==> src/rtl/kw4281_pkg.sv <==
// +----------------------------------------------------------------------------
// | kw4281_pkg : shared types for the KW4281 display scheduler
// | Rev 1.0
// +----------------------------------------------------------------------------
`default_nettype none

package kw4281_pkg;

  typedef enum logic [1:0] {
    IDLE   = 2'd0,
    ROTATE = 2'd1,
    NOTICE = 2'd2
  } state_t;

  typedef logic [3:0][3:0] hex4_t;

endpackage

`default_nettype wire

==> src/rtl/kw4281_rr_pick.sv <==
// +----------------------------------------------------------------------------
// | kw4281_rr_pick : next enabled index strictly after cur, wrapping around
// | Rev 1.0
// +----------------------------------------------------------------------------
`default_nettype none

module kw4281_rr_pick #(
  parameter int N = 4
) (
  input  logic [N-1:0]         en,
  input  logic [$clog2(N)-1:0] cur,
  output logic [$clog2(N)-1:0] nxt,
  output logic                 valid
);

  localparam int c_idx_w = $clog2(N);

  logic [c_idx_w-1:0] w_cand;

  // Scan from the farthest offset down so the nearest enabled index wins;
  // offset N is cur itself, which covers the single-enabled case.
  always_comb begin
    w_cand = '0;
    nxt    = cur;
    for (int k = N; k >= 1; k--) begin
      w_cand = c_idx_w'((int'(cur) + k) % N);
      if (en[w_cand]) begin
        nxt = w_cand;
      end
    end
  end

  assign valid = |en;

endmodule

`default_nettype wire

==> src/rtl/kw4281_display_scheduler.sv <==
// +----------------------------------------------------------------------------
// | kw4281_display_scheduler : rotates enabled sources onto the KW4281 display,
// |                            with a pre-empting timed notice channel
// | Rev 1.0
// +----------------------------------------------------------------------------
`default_nettype none

module kw4281_display_scheduler
  import kw4281_pkg::*;
#(
  parameter int NUM_SRC   = 4,
  parameter int DWELL_MS  = 2000,
  parameter int NOTICE_MS = 1000
) (
  input  logic                         clk_1000hz,
  input  logic                         rst_n,
  input  logic [NUM_SRC-1:0][3:0][3:0] src_hex,
  input  logic [NUM_SRC-1:0]           src_en,
  input  logic                         hold,
  input  logic                         notice_req,
  input  hex4_t                        notice_hex,
  output logic                         notice_ack,
  output hex4_t                        disp_hex,
  output logic [$clog2(NUM_SRC)-1:0]   disp_src,
  output logic                         notice_active
);

  localparam int c_ptr_w    = $clog2(NUM_SRC);
  localparam int c_dwell_w  = $clog2(DWELL_MS);
  localparam int c_notice_w = $clog2(NOTICE_MS);

  localparam logic [c_ptr_w-1:0]    c_last_idx    = c_ptr_w'(NUM_SRC - 1);
  localparam logic [c_dwell_w-1:0]  c_dwell_last  = c_dwell_w'(DWELL_MS - 1);
  localparam logic [c_notice_w-1:0] c_notice_last = c_notice_w'(NOTICE_MS - 1);

  state_t                r_state;
  logic [c_ptr_w-1:0]    r_ptr;
  logic [c_dwell_w-1:0]  r_dwell;
  logic [c_notice_w-1:0] r_ncnt;
  hex4_t                 r_latch;

  logic [c_ptr_w-1:0]    w_pick_cur;
  logic [c_ptr_w-1:0]    w_pick_idx;
  logic                  w_pick_valid;
  logic                  w_accept;

  // From IDLE, searching after the last index yields the lowest enabled one.
  assign w_pick_cur = (r_state == IDLE) ? c_last_idx : r_ptr;
  assign w_accept   = notice_req && (r_state != NOTICE);

  kw4281_rr_pick #(
    .N (NUM_SRC)
  ) u_pick (
    .en    (src_en),
    .cur   (w_pick_cur),
    .nxt   (w_pick_idx),
    .valid (w_pick_valid)
  );

  always_ff @(posedge clk_1000hz or negedge rst_n) begin
    if (!rst_n) begin
      r_state       <= IDLE;
      r_ptr         <= '0;
      r_dwell       <= '0;
      r_ncnt        <= '0;
      r_latch       <= '0;
      notice_ack    <= 1'b0;
      disp_hex      <= '0;
      disp_src      <= '0;
      notice_active <= 1'b0;
    end else begin
      // Outputs follow the current state with one cycle of latency.
      disp_src      <= r_ptr;
      notice_ack    <= w_accept;
      notice_active <= (r_state == NOTICE);
      if (r_state == ROTATE)      disp_hex <= src_hex[r_ptr];
      else if (r_state == NOTICE) disp_hex <= r_latch;
      else                        disp_hex <= '0;

      // A notice beats dwell expiry and source disable; ptr is left as is.
      if (w_accept) begin
        r_latch <= notice_hex;
        r_ncnt  <= '0;
        r_state <= NOTICE;
      end else begin
        unique case (r_state)
          IDLE: begin
            if (w_pick_valid) begin
              r_state <= ROTATE;
              r_ptr   <= w_pick_idx;
              r_dwell <= '0;
            end
          end
          ROTATE: begin
            if (!w_pick_valid) begin
              r_state <= IDLE;
            end else if (!src_en[r_ptr]) begin
              r_ptr   <= w_pick_idx;
              r_dwell <= '0;
            end else if (!hold) begin
              if (r_dwell == c_dwell_last) begin
                r_ptr   <= w_pick_idx;
                r_dwell <= '0;
              end else begin
                r_dwell <= r_dwell + 1'b1;
              end
            end
          end
          NOTICE: begin
            if (r_ncnt == c_notice_last) begin
              r_state <= w_pick_valid ? ROTATE : IDLE;
              r_dwell <= '0;
            end else begin
              r_ncnt <= r_ncnt + 1'b1;
            end
          end
          default: r_state <= IDLE;
        endcase
      end
    end
  end

endmodule

`default_nettype wire

==> config.mk <==
export PLATFORM = asap7
export DESIGN_NAME = kw4281_display_scheduler
export DESIGN_NICKNAME = d
export VERILOG_FILES = /design/src/rtl/kw4281_pkg.sv /design/src/rtl/kw4281_rr_pick.sv /design/src/rtl/kw4281_display_scheduler.sv
export SDC_FILE = /design/constraint.sdc
export NUM_CORES = 1
export LEC_CHECK = 0
export BUFFER_PORTS_ARGS = -buffer_cell BUFx2_ASAP7_75t_R
export CAP_MARGIN = 20
export CORE_MARGIN = 1
export CORE_UTILIZATION = 35
export CORNER = BC
export DETAILED_ROUTE_END_ITERATION = 6
export SETUP_SLACK_MARGIN = 15.0
export SYNTH_ARGS = -nofsm -noshare
export SYNTH_HDL_FRONTEND = slang
export SYNTH_SLANG_ARGS = --single-unit
==> constraint.sdc <==
# times in ps, capacitances in fF
create_clock -name clk_1000hz -period 370 [get_ports clk_1000hz]
set_clock_uncertainty 20 [all_clocks]
set_input_delay 74 -clock clk_1000hz [delete_from_list [all_inputs] [get_ports clk_1000hz]]
set_output_delay 74 -clock clk_1000hz [all_outputs]
set_load 0.5 [all_outputs]
**Word level (Yosys, flattened, before mapping)**

Cells that the tools add are included.

- Bits in registers: 61
- Input bits: 88
- Output and inout port bits: 20
- Logic and storage cells: 92

- $add $sub $neg: 6
- Order comparisons: 5
- Equal/unequal tests: 14
- Mux-type cells: 41
- Bitwise operators: 1
- Reduce and logical (&&, ||, !) cells: 10

Operator list:

| kind | count |
|---|---|
| two-way mux 11 bit | 6 |
| two-way mux 16 bit | 3 |
| case mux 11 bit (3 select lines) | 1 |
| binary-select mux 16 bit (select 2 bit) | 1 |
| two-way mux 10 bit | 3 |
| two-way mux 2 bit | 14 |
| < comparator 2 x 3 -> 1 bit (second input constant) | 5 |
| AND reduction 6 bit | 2 |
| adder 11 x 1 -> 11 bit (second input constant) | 1 |
| equality test 11 bit (second input constant) | 1 |
| adder 10 x 1 -> 10 bit (second input constant) | 1 |
| binary-select mux 1 bit (select 2 bit) | 5 |
| equality test 10 bit (second input constant) | 1 |
| inequality test 3 bit (second input constant) | 3 |
| inequality test 2 bit (second input constant) | 4 |
| two-way mux 1 bit | 6 |
| inequality test 3 x 2 -> 1 bit (second input constant) | 2 |
| case mux 2 bit (3 select lines) | 1 |
| adder 2 x 1 -> 2 bit (second input constant) | 2 |
| adder 2 bit (second input constant) | 2 |
| case mux 2 bit (2 select lines) | 1 |
| nonzero test 2 bit | 2 |
| OR reduction 4 bit | 1 |
| AND reduction 3 bit | 1 |
| other kinds (8) | 8 |

**Longest topological paths before layout**

Gate-level depths: netlist of run 1.

- Word-level depth: 14
- Gate-level depth with buffers: 9
- Gate-level depth less buffers: 7

**By module**

A second synthesis of run 1 with hierarchy kept.

- Cell total of the unflattened synthesis: 397
- Area total of the unflattened synthesis: 53.523 µm²

Modules (own cells, without submodules):

| module | instances | cells an instance | area each (µm²) |
|---|---|---|---|
| kw4281_display_scheduler | 1 | 382 | 52.124 |
| kw4281_rr_pick | 1 | 15 | 1.400 |

**Worst setup path after synthesis of run 1**

OpenSTA, ideal clock, no wires.

- Kind: input-to-reg
- Start point: input port src_en[3]
- End point: register r_dwell[10]
- Library setup time: 14.8 ps
- Arrival time: 232.9 ps
- Required time: 335.2 ps
- Setup slack: 102.3 ps
- Stages: 8
- Buffers on the path: 2
- Path through: BUFx3 > OR4x2 > NAND3x2 > OAI21x1 > NAND3x2 > BUFx6f > OR3x1 > AND3x2

- Longest elaborated chain between the ends: 5
- Elaborated cells between the ends (all ways): 10

Ends and longest elaborated chain:

| item | RTL line | RTL |
|---|---|---|
| start: declaration | kw4281_display_scheduler.sv:18 | `input logic [NUM_SRC-1:0] src_en,` |
| binary-select mux 1 bit (select 2 bit) | kw4281_display_scheduler.sv:97 | `end else if (!src_en[r_ptr]) begin` |
| two-way mux 1 bit (implied by the code) | kw4281_display_scheduler.sv:97 |  |
| two-way mux 11 bit | kw4281_display_scheduler.sv:97 |  |
| two-way mux 11 bit | kw4281_display_scheduler.sv:95 | `if (!w_pick_valid) begin` |
| case mux 11 bit (3 select lines) | kw4281_display_scheduler.sv:86 | `unique case (r_state)` |
| end signal: assignment | kw4281_display_scheduler.sv:105 | `r_dwell <= r_dwell + 1'b1;` |
| end: declaration | kw4281_display_scheduler.sv:38 | `logic [c_dwell_w-1:0] r_dwell;` |

Several ways; a longest one is shown, not always the timed one. The select of a mux whose other input is x is not followed.
A chain may end at the register's enable or synchronous reset.

**Final worst setup path of run 1**

- Start point: register r_state[1]
- End point: register r_latch[15] (netlist name)

- Longest elaborated chain between the ends: 2

Ends and longest elaborated chain:

| item | RTL line | RTL |
|---|---|---|
| start: declaration | kw4281_display_scheduler.sv:36 | `state_t r_state;` |
| start signal: assignment | kw4281_display_scheduler.sv:111 | `r_state <= w_pick_valid ? ROTATE : IDLE;` |
| inequality test 2 bit | kw4281_display_scheduler.sv:49 | `assign w_accept = notice_req && (r_state != NOTICE);` |
| logical AND 1 bit | kw4281_display_scheduler.sv:49 |  |
| end signal: assignment | kw4281_display_scheduler.sv:82 | `r_latch <= notice_hex;` |
| end: declaration | kw4281_display_scheduler.sv:40 | `hex4_t r_latch;` |

No other way between the ends.

==> metrics.md, run 1 <==
| Metric | Value |
|---|---|
| Buf/Inv on CP | `3` |
| Initial drt markers | `118` |
| Worst setup margin | `66.48 ps` |
| Nets | `656` |
| Critical Path Fanout Max | `19` |
| Sequential Power Share | `0.402` |
| Slew Limit Fails | `0` |
| Crit-path max cell delay | `65 ps` |
| Run status | `finished, final reports clean` |
| H-tree lvl count | `3` |
| Synthesized-area fraction occupied by and/or/nand/nor cells | `0.2378` |
| Post-CTS setup buffer count | `0` |
| Sw Ratio | `0.3060` |
| Detailed Place HPWL | `927.4 um` |
| Main combinational cell family by area after synthesis | `simple AND/OR/NAND/NOR gates` |
| Die height | `14.62 um` |
| Post-Syn Area | `55.73 um2` |
| Crit start category | `flop` |
| Compound-gate portion of the synthesized area | `0.2357` |
| Worst-margin pin slew | `211.7 ps` |
| R2R setup slack | `66 ps` |
| Rows | `46` |
| Clock network fraction of total power | `0.405` |
| Pin count of the biggest net entering global routing | `62` |
| Sum of negative setup slack | `0 ps` |
| Worst-skew pair later-pin latency | `47 ps` |
| # fillers | `844` |
| Routed WL | `1274 um` |
| Clock sink count | `61` |
| Worst EP required | `383 ps` |
| Distinct cells, synth | `37` |
| Vias after detailed routing | `4,306` |
| Initial core utilization | `0.3566` |
| Post-synth top area share | `0.4150` |
| TritonCTS clock tree | `built` |
| Clock tree buffer depth | `2` |
| IO Count | `108` |
| Slowest cell on crit path | `DFFASRHQNx1` |
| Most used DFF post-synth | `DFFASRHQNx1` |
| Power Total | `0.5135 mW` |
| Post-synthesis sequential area ratio | `0.4150` |
| Wire length per cell | `1.916 um` |
| CP Capture Type | `flop` |
| Pre-CTS WS | `70.60 ps` |
| Worst Path Arrival | `317 ps` |
| Gr usage total | `0.07496` |
| Post-synthesis async set-or-reset flop share | `1.000` |
| CP cell instances | `INVx1, BUFx3, AO21x1, INVx1, OA21x2` |
| Antenna diodes | `0` |
| Most common cell in the netlist | `DFFASRHQNx1` |
| Multi-input gate area | `28.02 um2` |
| Total internal power | `0.3563 mW` |
| Register area | `23.12 um2` |
| Mapped Cells | `412` |
| Port Buffers | `107` |
| Vias per cell | `6.475` |
| Die area | `213.7 um2` |
| Worst hold path type | `input pin to flop` |
| Comb power frac | `0.194` |
| Leakage | `37.13 nW` |
| MaxCap Viol Count | `0` |
| RSZ-0062 raised after global routing | `false` |
| Setup CP Type | `flop to flop` |
| Hold Buf Count CTS | `0` |
| Crit path top cell by count | `INVx1` |
| Post-route minimum period | `303.5 ps` |
| Final worst path period share | `0.8203` |
| Width of the die | `14.62 um` |
| Post-synth top area cell | `DFFASRHQNx1` |
| Post-placement cell count | `649` |
| Hold Fails Final Rpt | `0` |
| Final setup vio count | `0` |
| Synth top cells by count | `DFFASRHQNx1 (61), AND2x2 (58), AO21x1 (53), INVx1 (47), OR2x2 (23)` |
| F_max | `3295 MHz` |
| Core ar. | `156.3 um2` |
| Root Buffer Master | `BUFx4` |
| Final cell count without fillers | `665` |
| Grt total ovfl | `0` |
| Warnings, synthesis | `1` |
| Clk slew on worst S/H paths | `18 ps` |
| Sw power | `0.1571 mW` |
| Fraction of layout cells with a size suffix above 1 | `0.4468` |
| Top cells by area, synth | `DFFASRHQNx1 (41%), AND2x2 (9.1%), AO21x1 (8.3%), OA21x2 (3.8%), AO32x1 (3.8%)` |
| Slew HR | `0.3386` |
| Adder-Cell Fraction of Synth Area | `0` |
| Syn avg cell area | `0.1353 um2` |
| Final Wtd Congestion | `0.5243` |
| Post_cts resized | `0` |
| DRC viols | `0` |
| Routed Antenna Nets | `0` |
| CTS buffer count | `9` |
| Flop and latch count out of synthesis | `61` |
| First-pass GRT wire length | `2049 um` |
| VDD IR-drop max | `2523 uV` |
| Area grow syn2layout | `23.47%` |
| Drt pass-1 iters | `2` |
| Pwr dens | `7463 nW/um2` |
| Xor/xnor share of the synthesized area | `0.02930` |
| Delay-heaviest family, CP | `buffers and inverters` |
| Vias in the first global route | `4,248` |
## registers in the layout, indices dropped and copies added (netlist names)
name,flops
disp_hex,16
disp_src,2
notice_ack,1
notice_active,1
r_dwell,11
r_latch,16
r_ncnt,10
r_ptr,2
r_state,2
## power groups by stage
stage	logic (mW)	registers (mW)	clock network, mW
after floorplan	0.0665	0.209	0
after global placement	0.0989	0.211	0
after detailed placement	0.0990	0.211	0
after CTS	0.0996	0.206	0.211
after global routing	0.104	0.207	0.219
final	0.0994	0.206	0.208
## kinds of logic (layout without fill, tap and decap cells)
group | after synthesis | count (layout)
xor+xnor | 10 | 10
flops | 61 | 61
other cells | 1 | 61
simple gates | 141 | 141
compound gates | 123 | 123
buf+inv | 76 | 177
## metal layers
layer  track usage  vias to the layer above  wire length [um]
M1               -                     1646                 -
M2          0.1669                     2352               490
M3          0.1436                      231               596
M4         0.02699                       77               105
M5         0.03026                        0                81
M6               0                        0                 0
M7               0                        -                 0
## per-stage QoR
stage               cell area, um2    util  hold WS, ps
floorplan                    58.35       -        22.54
global placement             66.94  0.4283        25.07
detailed placement           66.94  0.4283        26.21
CTS                          68.80  0.4403        16.75
global route                 68.80  0.4403        14.61
finish                       68.80  0.4403        17.64
## cell usage in the layout (no fill, tap or decap), drive strengths merged, types with 2 or more instances in the layout
cell type,Yosys,final
OAI21,9,9
AOI211,5,5
XOR2,3,3
DFFASRHQN,61,61
AO21,53,53
OR4,11,11
AND4,3,3
AO211,2,2
BUF,28,124
TIEHI,1,61
OR5,2,2
AO32,18,18
OA21,21,21
AND2,60,60
AOI21,5,5
OR2,23,23
NOR2,9,9
OR3,9,9
OA211,8,8
AND3,11,11
XNOR2,7,7
INV,48,53
NAND3,2,2
NAND2,9,9
## final timing paths
kind / from / endpoint / cells past startpoint
hold / removal: notice_hex[2] / r_latch[2]$_DFFE_PN0P_ / 2
min in group asynchronous: rst_n / r_ncnt[5]$_DFFE_PN0P_ / 1
setup reg to reg: r_state[1]$_DFFE_PN0P_ / r_latch[15]$_DFFE_PN0P_ / 5
hold reg to reg: r_dwell[7]$_DFFE_PN0P_ / r_dwell[7]$_DFFE_PN0P_ / 1
setup / recovery: r_state[1]$_DFFE_PN0P_ / r_latch[15]$_DFFE_PN0P_ / 5
max in group asynchronous: rst_n / disp_hex[6]$_DFF_PN0_ / 1
## final cells by class
class	count	area share
Multi-Input combinational cell	274	0.4073
Sequential cell	61	0.3361
Timing Repair Buffer	113	0.1210
Tap cell	92	0.03899
Tie cell	61	0.03878
Inverter	48	0.03073
Clock buffer	11	0.02013
Clock inverter	5	0.006993
## worst reg2reg max path, delay by kind of cell (launching register included)
| family | cells | stage delay, ps |
|---|---|---|
| flops | 1 | 65 |
| buf+inv | 3 | 134 |
| compound gates | 2 | 71 |
Power figures use the tool's default switching activity.
==> inputs of run 2 (changes only) <==
- clock period: 370 -> 247 ps (I/O delays scaled with it)
==> metrics.md, run 2 (synthesized netlist as in run 1, its figures left out) <==
| Metric | Value |
|---|---|
| Core ar. | `156.3 um2 (unchanged)` |
| Post-route minimum period | `236.2 ps (-67.27 ps)` |
| Critical Path Fanout Max | `5 (-14)` |
| Final Wtd Congestion | `0.5407 (+3.1%)` |
| CTS buffer count | `9 (unchanged)` |
| Worst hold path type | `input pin to flop` |
| Clock tree buffer depth | `2 (unchanged)` |
| Width of the die | `14.62 um (unchanged)` |
| Worst Path Arrival | `258 ps (-59 ps)` |
| H-tree lvl count | `3 (unchanged)` |
| Crit path launch | `r_ptr[1]$_DFFE_PN0P_` |
| Vias per cell | `6.234 (-3.7%)` |
| Die height | `14.62 um (unchanged)` |
| Fraction of layout cells with a size suffix above 1 | `0.5170 (+0.07020)` |
| Port Buffers | `107 (unchanged)` |
| R2R Path Start | `r_ptr[1]$_DFFE_PN0P_` |
| DRC viols | `0 (unchanged)` |
| Die area | `213.7 um2 (unchanged)` |
| Detailed Place HPWL | `984.4 um (+6.1%)` |
| Rows | `46 (unchanged)` |
| Vias after detailed routing | `4,613 (+7.1%)` |
| Run status | `finished, final reports clean` |
| Wire length per cell | `1.835 um (-4.2%)` |
| Antenna diodes | `0 (unchanged)` |
| IO Count | `108 (unchanged)` |
| Nets | `733 (+12%)` |
| Pin count of the biggest net entering global routing | `28 (-55%)` |
| Sum of negative setup slack | `0 ps (unchanged)` |
| Slew Limit Fails | `0 (unchanged)` |
| TritonCTS clock tree | `built` |
| Worst hold start | `notice_hex[7]` |
| Commonest non-fill, non-tap cells in the layout | `BUFx2 (127), DFFASRHQNx1 (61), TIEHIx1 (61)` |
| Hold Fails Final Rpt | `0 (unchanged)` |
| Leakage | `46.17 nW (+24%)` |
| Largest registers | `disp_hex: 16 flops, r_latch: 16 flops, r_dwell: 11 flops` |
| Min Hold Slack | `6.499 ps (-11.14 ps)` |
| Routed WL | `1358 um (+6.6%)` |
| Initial drt markers | `102 (-14%)` |
| Setup CP Type | `flop to flop` |
| Routed Antenna Nets | `0 (unchanged)` |
| Slew HR | `0.8291 (+0.4905)` |
| First-pass GRT wire length | `2149 um (+4.9%)` |
| Worst-skew pair later-pin latency | `46 ps (about the same)` |
| Grt total ovfl | `0 (unchanged)` |
| Worst EP required | `268 ps (-115 ps)` |
| Vias in the first global route | `4,671 (+10%)` |
| Pwr dens | `10,490 nW/um2 (+41%)` |
| CP Capture Type | `flop` |
| Crit start category | `flop` |
| Final worst path period share | `0.9565 (+0.1361)` |
| VDD IR-drop max | `3384 uV (+34%)` |
| Most common cell after layout, fill and taps aside | `BUFx2` |
| Power Total | `0.7963 mW (+55%)` |
| Root Buffer Master | `BUFx4` |
| Final setup vio count | `0 (unchanged)` |
| Gr usage total | `0.07924 (+0.004281)` |
| Initial core utilization | `0.3566 (unchanged)` |
| Clk slew on worst S/H paths | `15 ps (-3 ps)` |
| RSZ-0062 raised after global routing | `true` |
| F_max | `4233 MHz (+28%)` |
| Worst-margin pin slew | `54.69 ps (-157.0 ps)` |
| Clock sink count | `61 (unchanged)` |
| MaxCap Viol Count | `0 (unchanged)` |
| Drt pass-1 iters | `3 (+1)` |
| Area grow syn2layout | `36.21%` |
-- run 2: cell count changes in the layout (fill, tap and decap cells not counted), sizes merged --
cell and delta:
BUF +79, INV -5, NAND3 +1
-- run 2: area by class of cell --
class                   count  area, um2
repair buffers            189      15.16
clock buffers              14      1.808
well taps                  92      2.683
inverters                  48      2.129
tie cells                  61      2.668
multi-input cells         275      28.33
fillers                   808      80.37
flip-flops and latches     61      23.12
-- run 2: worst paths after layout --
path                                            to  cells after the start  slack, ps
max                           r_ptr[0]$_DFFE_PN0P_                      7         11
min                         r_latch[7]$_DFFE_PN0P_                      3          6
max reg2reg                   r_ptr[0]$_DFFE_PN0P_                      7         11
min reg2reg                 r_dwell[7]$_DFFE_PN0P_                      1         26
max in group asynchronous  r_latch[10]$_DFFE_PN0P_                      4        145
min in group asynchronous    disp_hex[0]$_DFF_PN0_                      3         10
-- run 2: repair_timing --
item | 4_1_cts | 5_1_grt
hold buffers | 18 | 0
pin swaps | 15 | 10
endpoints found under the hold margin | 30 | 0
setup buffers | 15 | 6
resized for setup | 3 | 2
gates cloned | 2 | 0
setup endpoints to repair | 12 | 15
-- run 2: report_power, final --
part           switching (mW)  leakage [nW]  internal [mW]  total [mW]
clock network           0.130          1.49          0.182       0.312
logic                  0.0715          38.0          0.112       0.184
registers              0.0141          6.68          0.287       0.301
-- run 2: worst max-delay path, stage by stage (launching register included) --
cell and delay (ps):
DFFASRHQNx1 56, BUFx6f 21, OR2x2 16, AO21x1 14
OA211x2 28, OA211x2 30, OA211x2 23, AO221x1 22
-- run 2: per-stage QoR --
stage	instance area (um2)	setup slack [ps]	std cells	util
2_1_floorplan	58.67	-1.707	472	-
3_3_place_gp	70.38	-0.02953	685	0.4504
6_report	75.90	10.76	740	0.4857
5_1_grt	75.90	5.270	740	0.4857
3_5_place_dp	70.38	-3.495	685	0.4504
4_1_cts	75.15	8.413	734	0.4809
-- run 2: metal layers --
| layer | part of all wire | GRT usage | up-vias | wire length (um) |
|---|---|---|---|---|
| M1 | - | - | 1801 | - |
| M2 | 0.36 | 0.1634 | 2485 | 490 |
| M3 | 0.49 | 0.1620 | 249 | 672 |
| M4 | 0.091 | 0.03499 | 78 | 124 |
| M5 | 0.051 | 0.02638 | 0 | 69 |
| M6 | 0 | 0 | 0 | 0 |
| M7 | 0 | 0 | - | 0 |
==> inputs of run 3 (changes only) <==
- SYNTH_HIERARCHICAL: unset -> 1
- SYNTH_MINIMUM_KEEP_SIZE: unset -> 0
==> metrics.md, run 3 <==
| Metric | Value |
|---|---|
| Run status | `finished, final reports clean` |
| Root Buffer Master | `BUFx4` |
| Distinct cells, synth | `43 (+16%)` |
| Post-route minimum period | `226.7 ps (-9.498 ps)` |
| Initial core utilization | `0.3578 (+0.001197)` |
| Top cells by area, synth | `DFFASRHQNx1 (43%), AND2x2 (9.0%), AO21x1 (8.5%), OA21x2 (5.3%), INVx1 (4.4%)` |
| Worst hold path type | `input pin to flop` |
| Rows | `45 (-2.2%)` |
| Synth top cells by count | `DFFASRHQNx1 (61), AND2x2 (55), INVx1 (54), AO21x1 (52), OA21x2 (28)` |
| Die area | `206.4 um2 (-3.4%)` |
| Slew HR | `0.7767 (-0.05240)` |
| F_max | `4410 MHz (+4.2%)` |
| Worst-skew pair later-pin latency | `46 ps (about the same)` |
| Worst-margin pin slew | `71.46 ps (+16.77 ps)` |
| Syn avg cell area | `0.1348 um2 (-0.32%)` |
| Antenna diodes | `0 (unchanged)` |
| H-tree lvl count | `3 (unchanged)` |
| Commonest non-fill, non-tap cells in the layout | `BUFx2 (125), DFFASRHQNx1 (61), TIEHIx1 (61)` |
| Worst EP required | `260 ps (-9 ps)` |
| Pwr dens | `11,230 nW/um2 (+7.0%)` |
| CTS buffer count | `9 (unchanged)` |
| Most used DFF post-synth | `DFFASRHQNx1` |
| Xor/xnor share of the synthesized area | `0.01825 (-0.01105)` |
| Initial drt markers | `110 (+7.8%)` |
| Vias after detailed routing | `4,222 (-8.5%)` |
| Drt pass-1 iters | `2 (-1)` |
| Post-Syn Area | `53.52 um2 (-4.0%)` |
| Area grow syn2layout | `32.01%` |
| VDD IR-drop max | `3261 uV (-3.6%)` |
| Hold Fails Final Rpt | `0 (unchanged)` |
| Post-layout util | `0.4723 (-0.01341)` |
| CP endpoint | `r_dwell[4]$_DFFE_PN0P_` |
| Main combinational cell family by area after synthesis | `compound AO/OA/AOI/OAI gates` |
| Width of the die | `14.37 um (-1.7%)` |
| Final worst path period share | `0.9180 (-0.03845)` |
| Adder-Cell Fraction of Synth Area | `0 (unchanged)` |
| Critical Path Fanout Max | `8 (+3)` |
| Detailed Place HPWL | `883.8 um (-10%)` |
| Gr usage total | `0.07407 (-0.005165)` |
| Core ar. | `149.6 um2 (-4.3%)` |
| Setup CP Type | `flop to flop` |
| Flop and latch count out of synthesis | `61 (unchanged)` |
| Slew Limit Fails | `0 (unchanged)` |
| IO Count | `108 (unchanged)` |
| MaxCap Viol Count | `0 (unchanged)` |
| Most common cell in the netlist | `DFFASRHQNx1` |
| Grt total ovfl | `0 (unchanged)` |
| First-pass GRT wire length | `1964 um (-8.6%)` |
| Mapped Cells | `397 (-3.6%)` |
| Clock tree buffer depth | `2 (unchanged)` |
| Most common cell after layout, fill and taps aside | `BUFx2` |
| Crit path launch | `r_ncnt[7]$_DFFE_PN0P_` |
| R2R setup slack | `20 ps (+9 ps)` |
| CP Capture Type | `flop` |
| Largest registers | `disp_hex: 16 flops, r_latch: 16 flops, r_dwell: 11 flops` |
| Synthesized-area fraction occupied by and/or/nand/nor cells | `0.2326 (-0.005199)` |
| Sum of negative setup slack | `0 ps (unchanged)` |
| Post-synthesis async set-or-reset flop share | `1.000 (unchanged)` |
| R2r worst-path depth | `7 (unchanged)` |
| Fraction of layout cells with a size suffix above 1 | `0.4867 (-0.03026)` |
| Port Buffers | `107 (unchanged)` |
| TritonCTS clock tree | `built` |
| Vias per cell | `6.101 (-2.1%)` |
| Compound-gate portion of the synthesized area | `0.2381 (+0.002342)` |
| Die height | `14.37 um (-1.7%)` |
| Clock sink count | `61 (unchanged)` |
| Routed Antenna Nets | `0 (unchanged)` |
| R2R Path Start | `r_ncnt[7]$_DFFE_PN0P_` |
| Crit start category | `flop` |
| Post-synth top area cell | `DFFASRHQNx1` |
| RSZ-0062 raised after global routing | `false` |
| Reg2reg end | `r_dwell[4]$_DFFE_PN0P_` |
| Pin count of the biggest net entering global routing | `42 (+50%)` |
| Worst hold start | `notice_hex[0]` |
| Final Wtd Congestion | `0.5619 (+3.9%)` |
| Post-synthesis sequential area ratio | `0.4320 (+0.01707)` |
| Routed WL | `1202 um (-11%)` |
| Warnings, synthesis | `33 (+32)` |
| Vias in the first global route | `4,274 (-8.5%)` |
| Wire length per cell | `1.737 um (-5.3%)` |
| Clk slew on worst S/H paths | `16 ps (about the same)` |
| Nets | `686 (-6.4%)` |
| DRC viols | `0 (unchanged)` |
| Leakage | `41.79 nW (-9.5%)` |
| Final setup vio count | `0 (unchanged)` |
| Worst Path Arrival | `239 ps (-18 ps)` |
| Post-synth top area share | `0.4320 (+0.01707)` |
[run 3: cell type report]
| type | instances | area, um2 |
|---|---|---|
| tap | 90 | 2.624 |
| inverter | 59 | 2.683 |
| clock inverter | 2 | 0.1750 |
| multi-input combinational | 257 | 26.23 |
| timing repair buffer | 149 | 11.52 |
| tie | 61 | 2.668 |
| clock buffer | 13 | 1.633 |
| sequential | 61 | 23.12 |
| fill | 773 | 78.94 |
[run 3: worst min-delay path by stage]
stage / to / slack, ps / cells past startpoint
after floorplan: disp_hex[0]$_DFF_PN0_ / 12 / 0
after global placement: r_dwell[9]$_DFFE_PN0P_ / 20 / 1
after detailed placement: r_dwell[9]$_DFFE_PN0P_ / 20 / 1
after CTS: disp_hex[3]$_DFF_PN0_ / 0.4 / 2
after global routing: r_latch[0]$_DFFE_PN0P_ / 4 / 3
final: r_latch[0]$_DFFE_PN0P_ / 7 / 3
[run 3: timing repair]
item                                   in CTS  in global routing
endpoints found under the hold margin      35                  2
resized for setup                           0                  0
setup buffers                               3                  5
hold buffers                               16                  1
pin swaps                                   1                  1
setup endpoints to repair                  11                 24
[run 3: through the flow]
step	std cells	cell area [um2]	setup WS [ps]	total power [mW]	hold WS, ps
2_1_floorplan	457	56.21	15.14	0.4189	12.50
3_3_place_gp	652	66.73	14.76	0.4808	19.91
3_5_place_dp	652	66.73	13.23	0.4819	19.66
4_1_cts	686	70.09	16.12	0.7934	0.4262
5_1_grt	692	70.65	14.42	0.8192	3.983
6_report	692	70.65	20.25	0.7933	6.735
[run 3: logic make-up (layout without fill, tap and decap cells)]
kind of cell           after synthesis  after routing
buffers and inverters               78            223
AO/OA/AOI/OAI                      120            120
other                                1             61
XOR/XNOR                             6              6
flip-flops                          61             61
AND/OR/NAND/NOR                    131            131
[run 3: report_power, final]
part / switching [mW] / leakage [nW] / total, mW / internal [mW]
clock network: 0.140 / 1.47 / 0.309 / 0.169
registers: 0.0180 / 6.95 / 0.323 / 0.305
logic: 0.0636 / 33.4 / 0.161 / 0.0974
total: 0.221 / 41.8 / 0.793 / 0.572
[run 3: metal layers]
layer,routed length (um),global-route usage
M7,0,0
M6,0,0
M2,475,0.1639
M4,91,0.02113
M3,559,0.1399
M5,76,0.03927
[run 3: critical path, cell delays in order (launching register included)]
cell	delay, ps
DFFASRHQNx1	51
NOR3x1	14
AND5x1	24
AO21x1	21
OA211x2	38
BUFx6f	20
AO21x1	18
OAI21x1	6
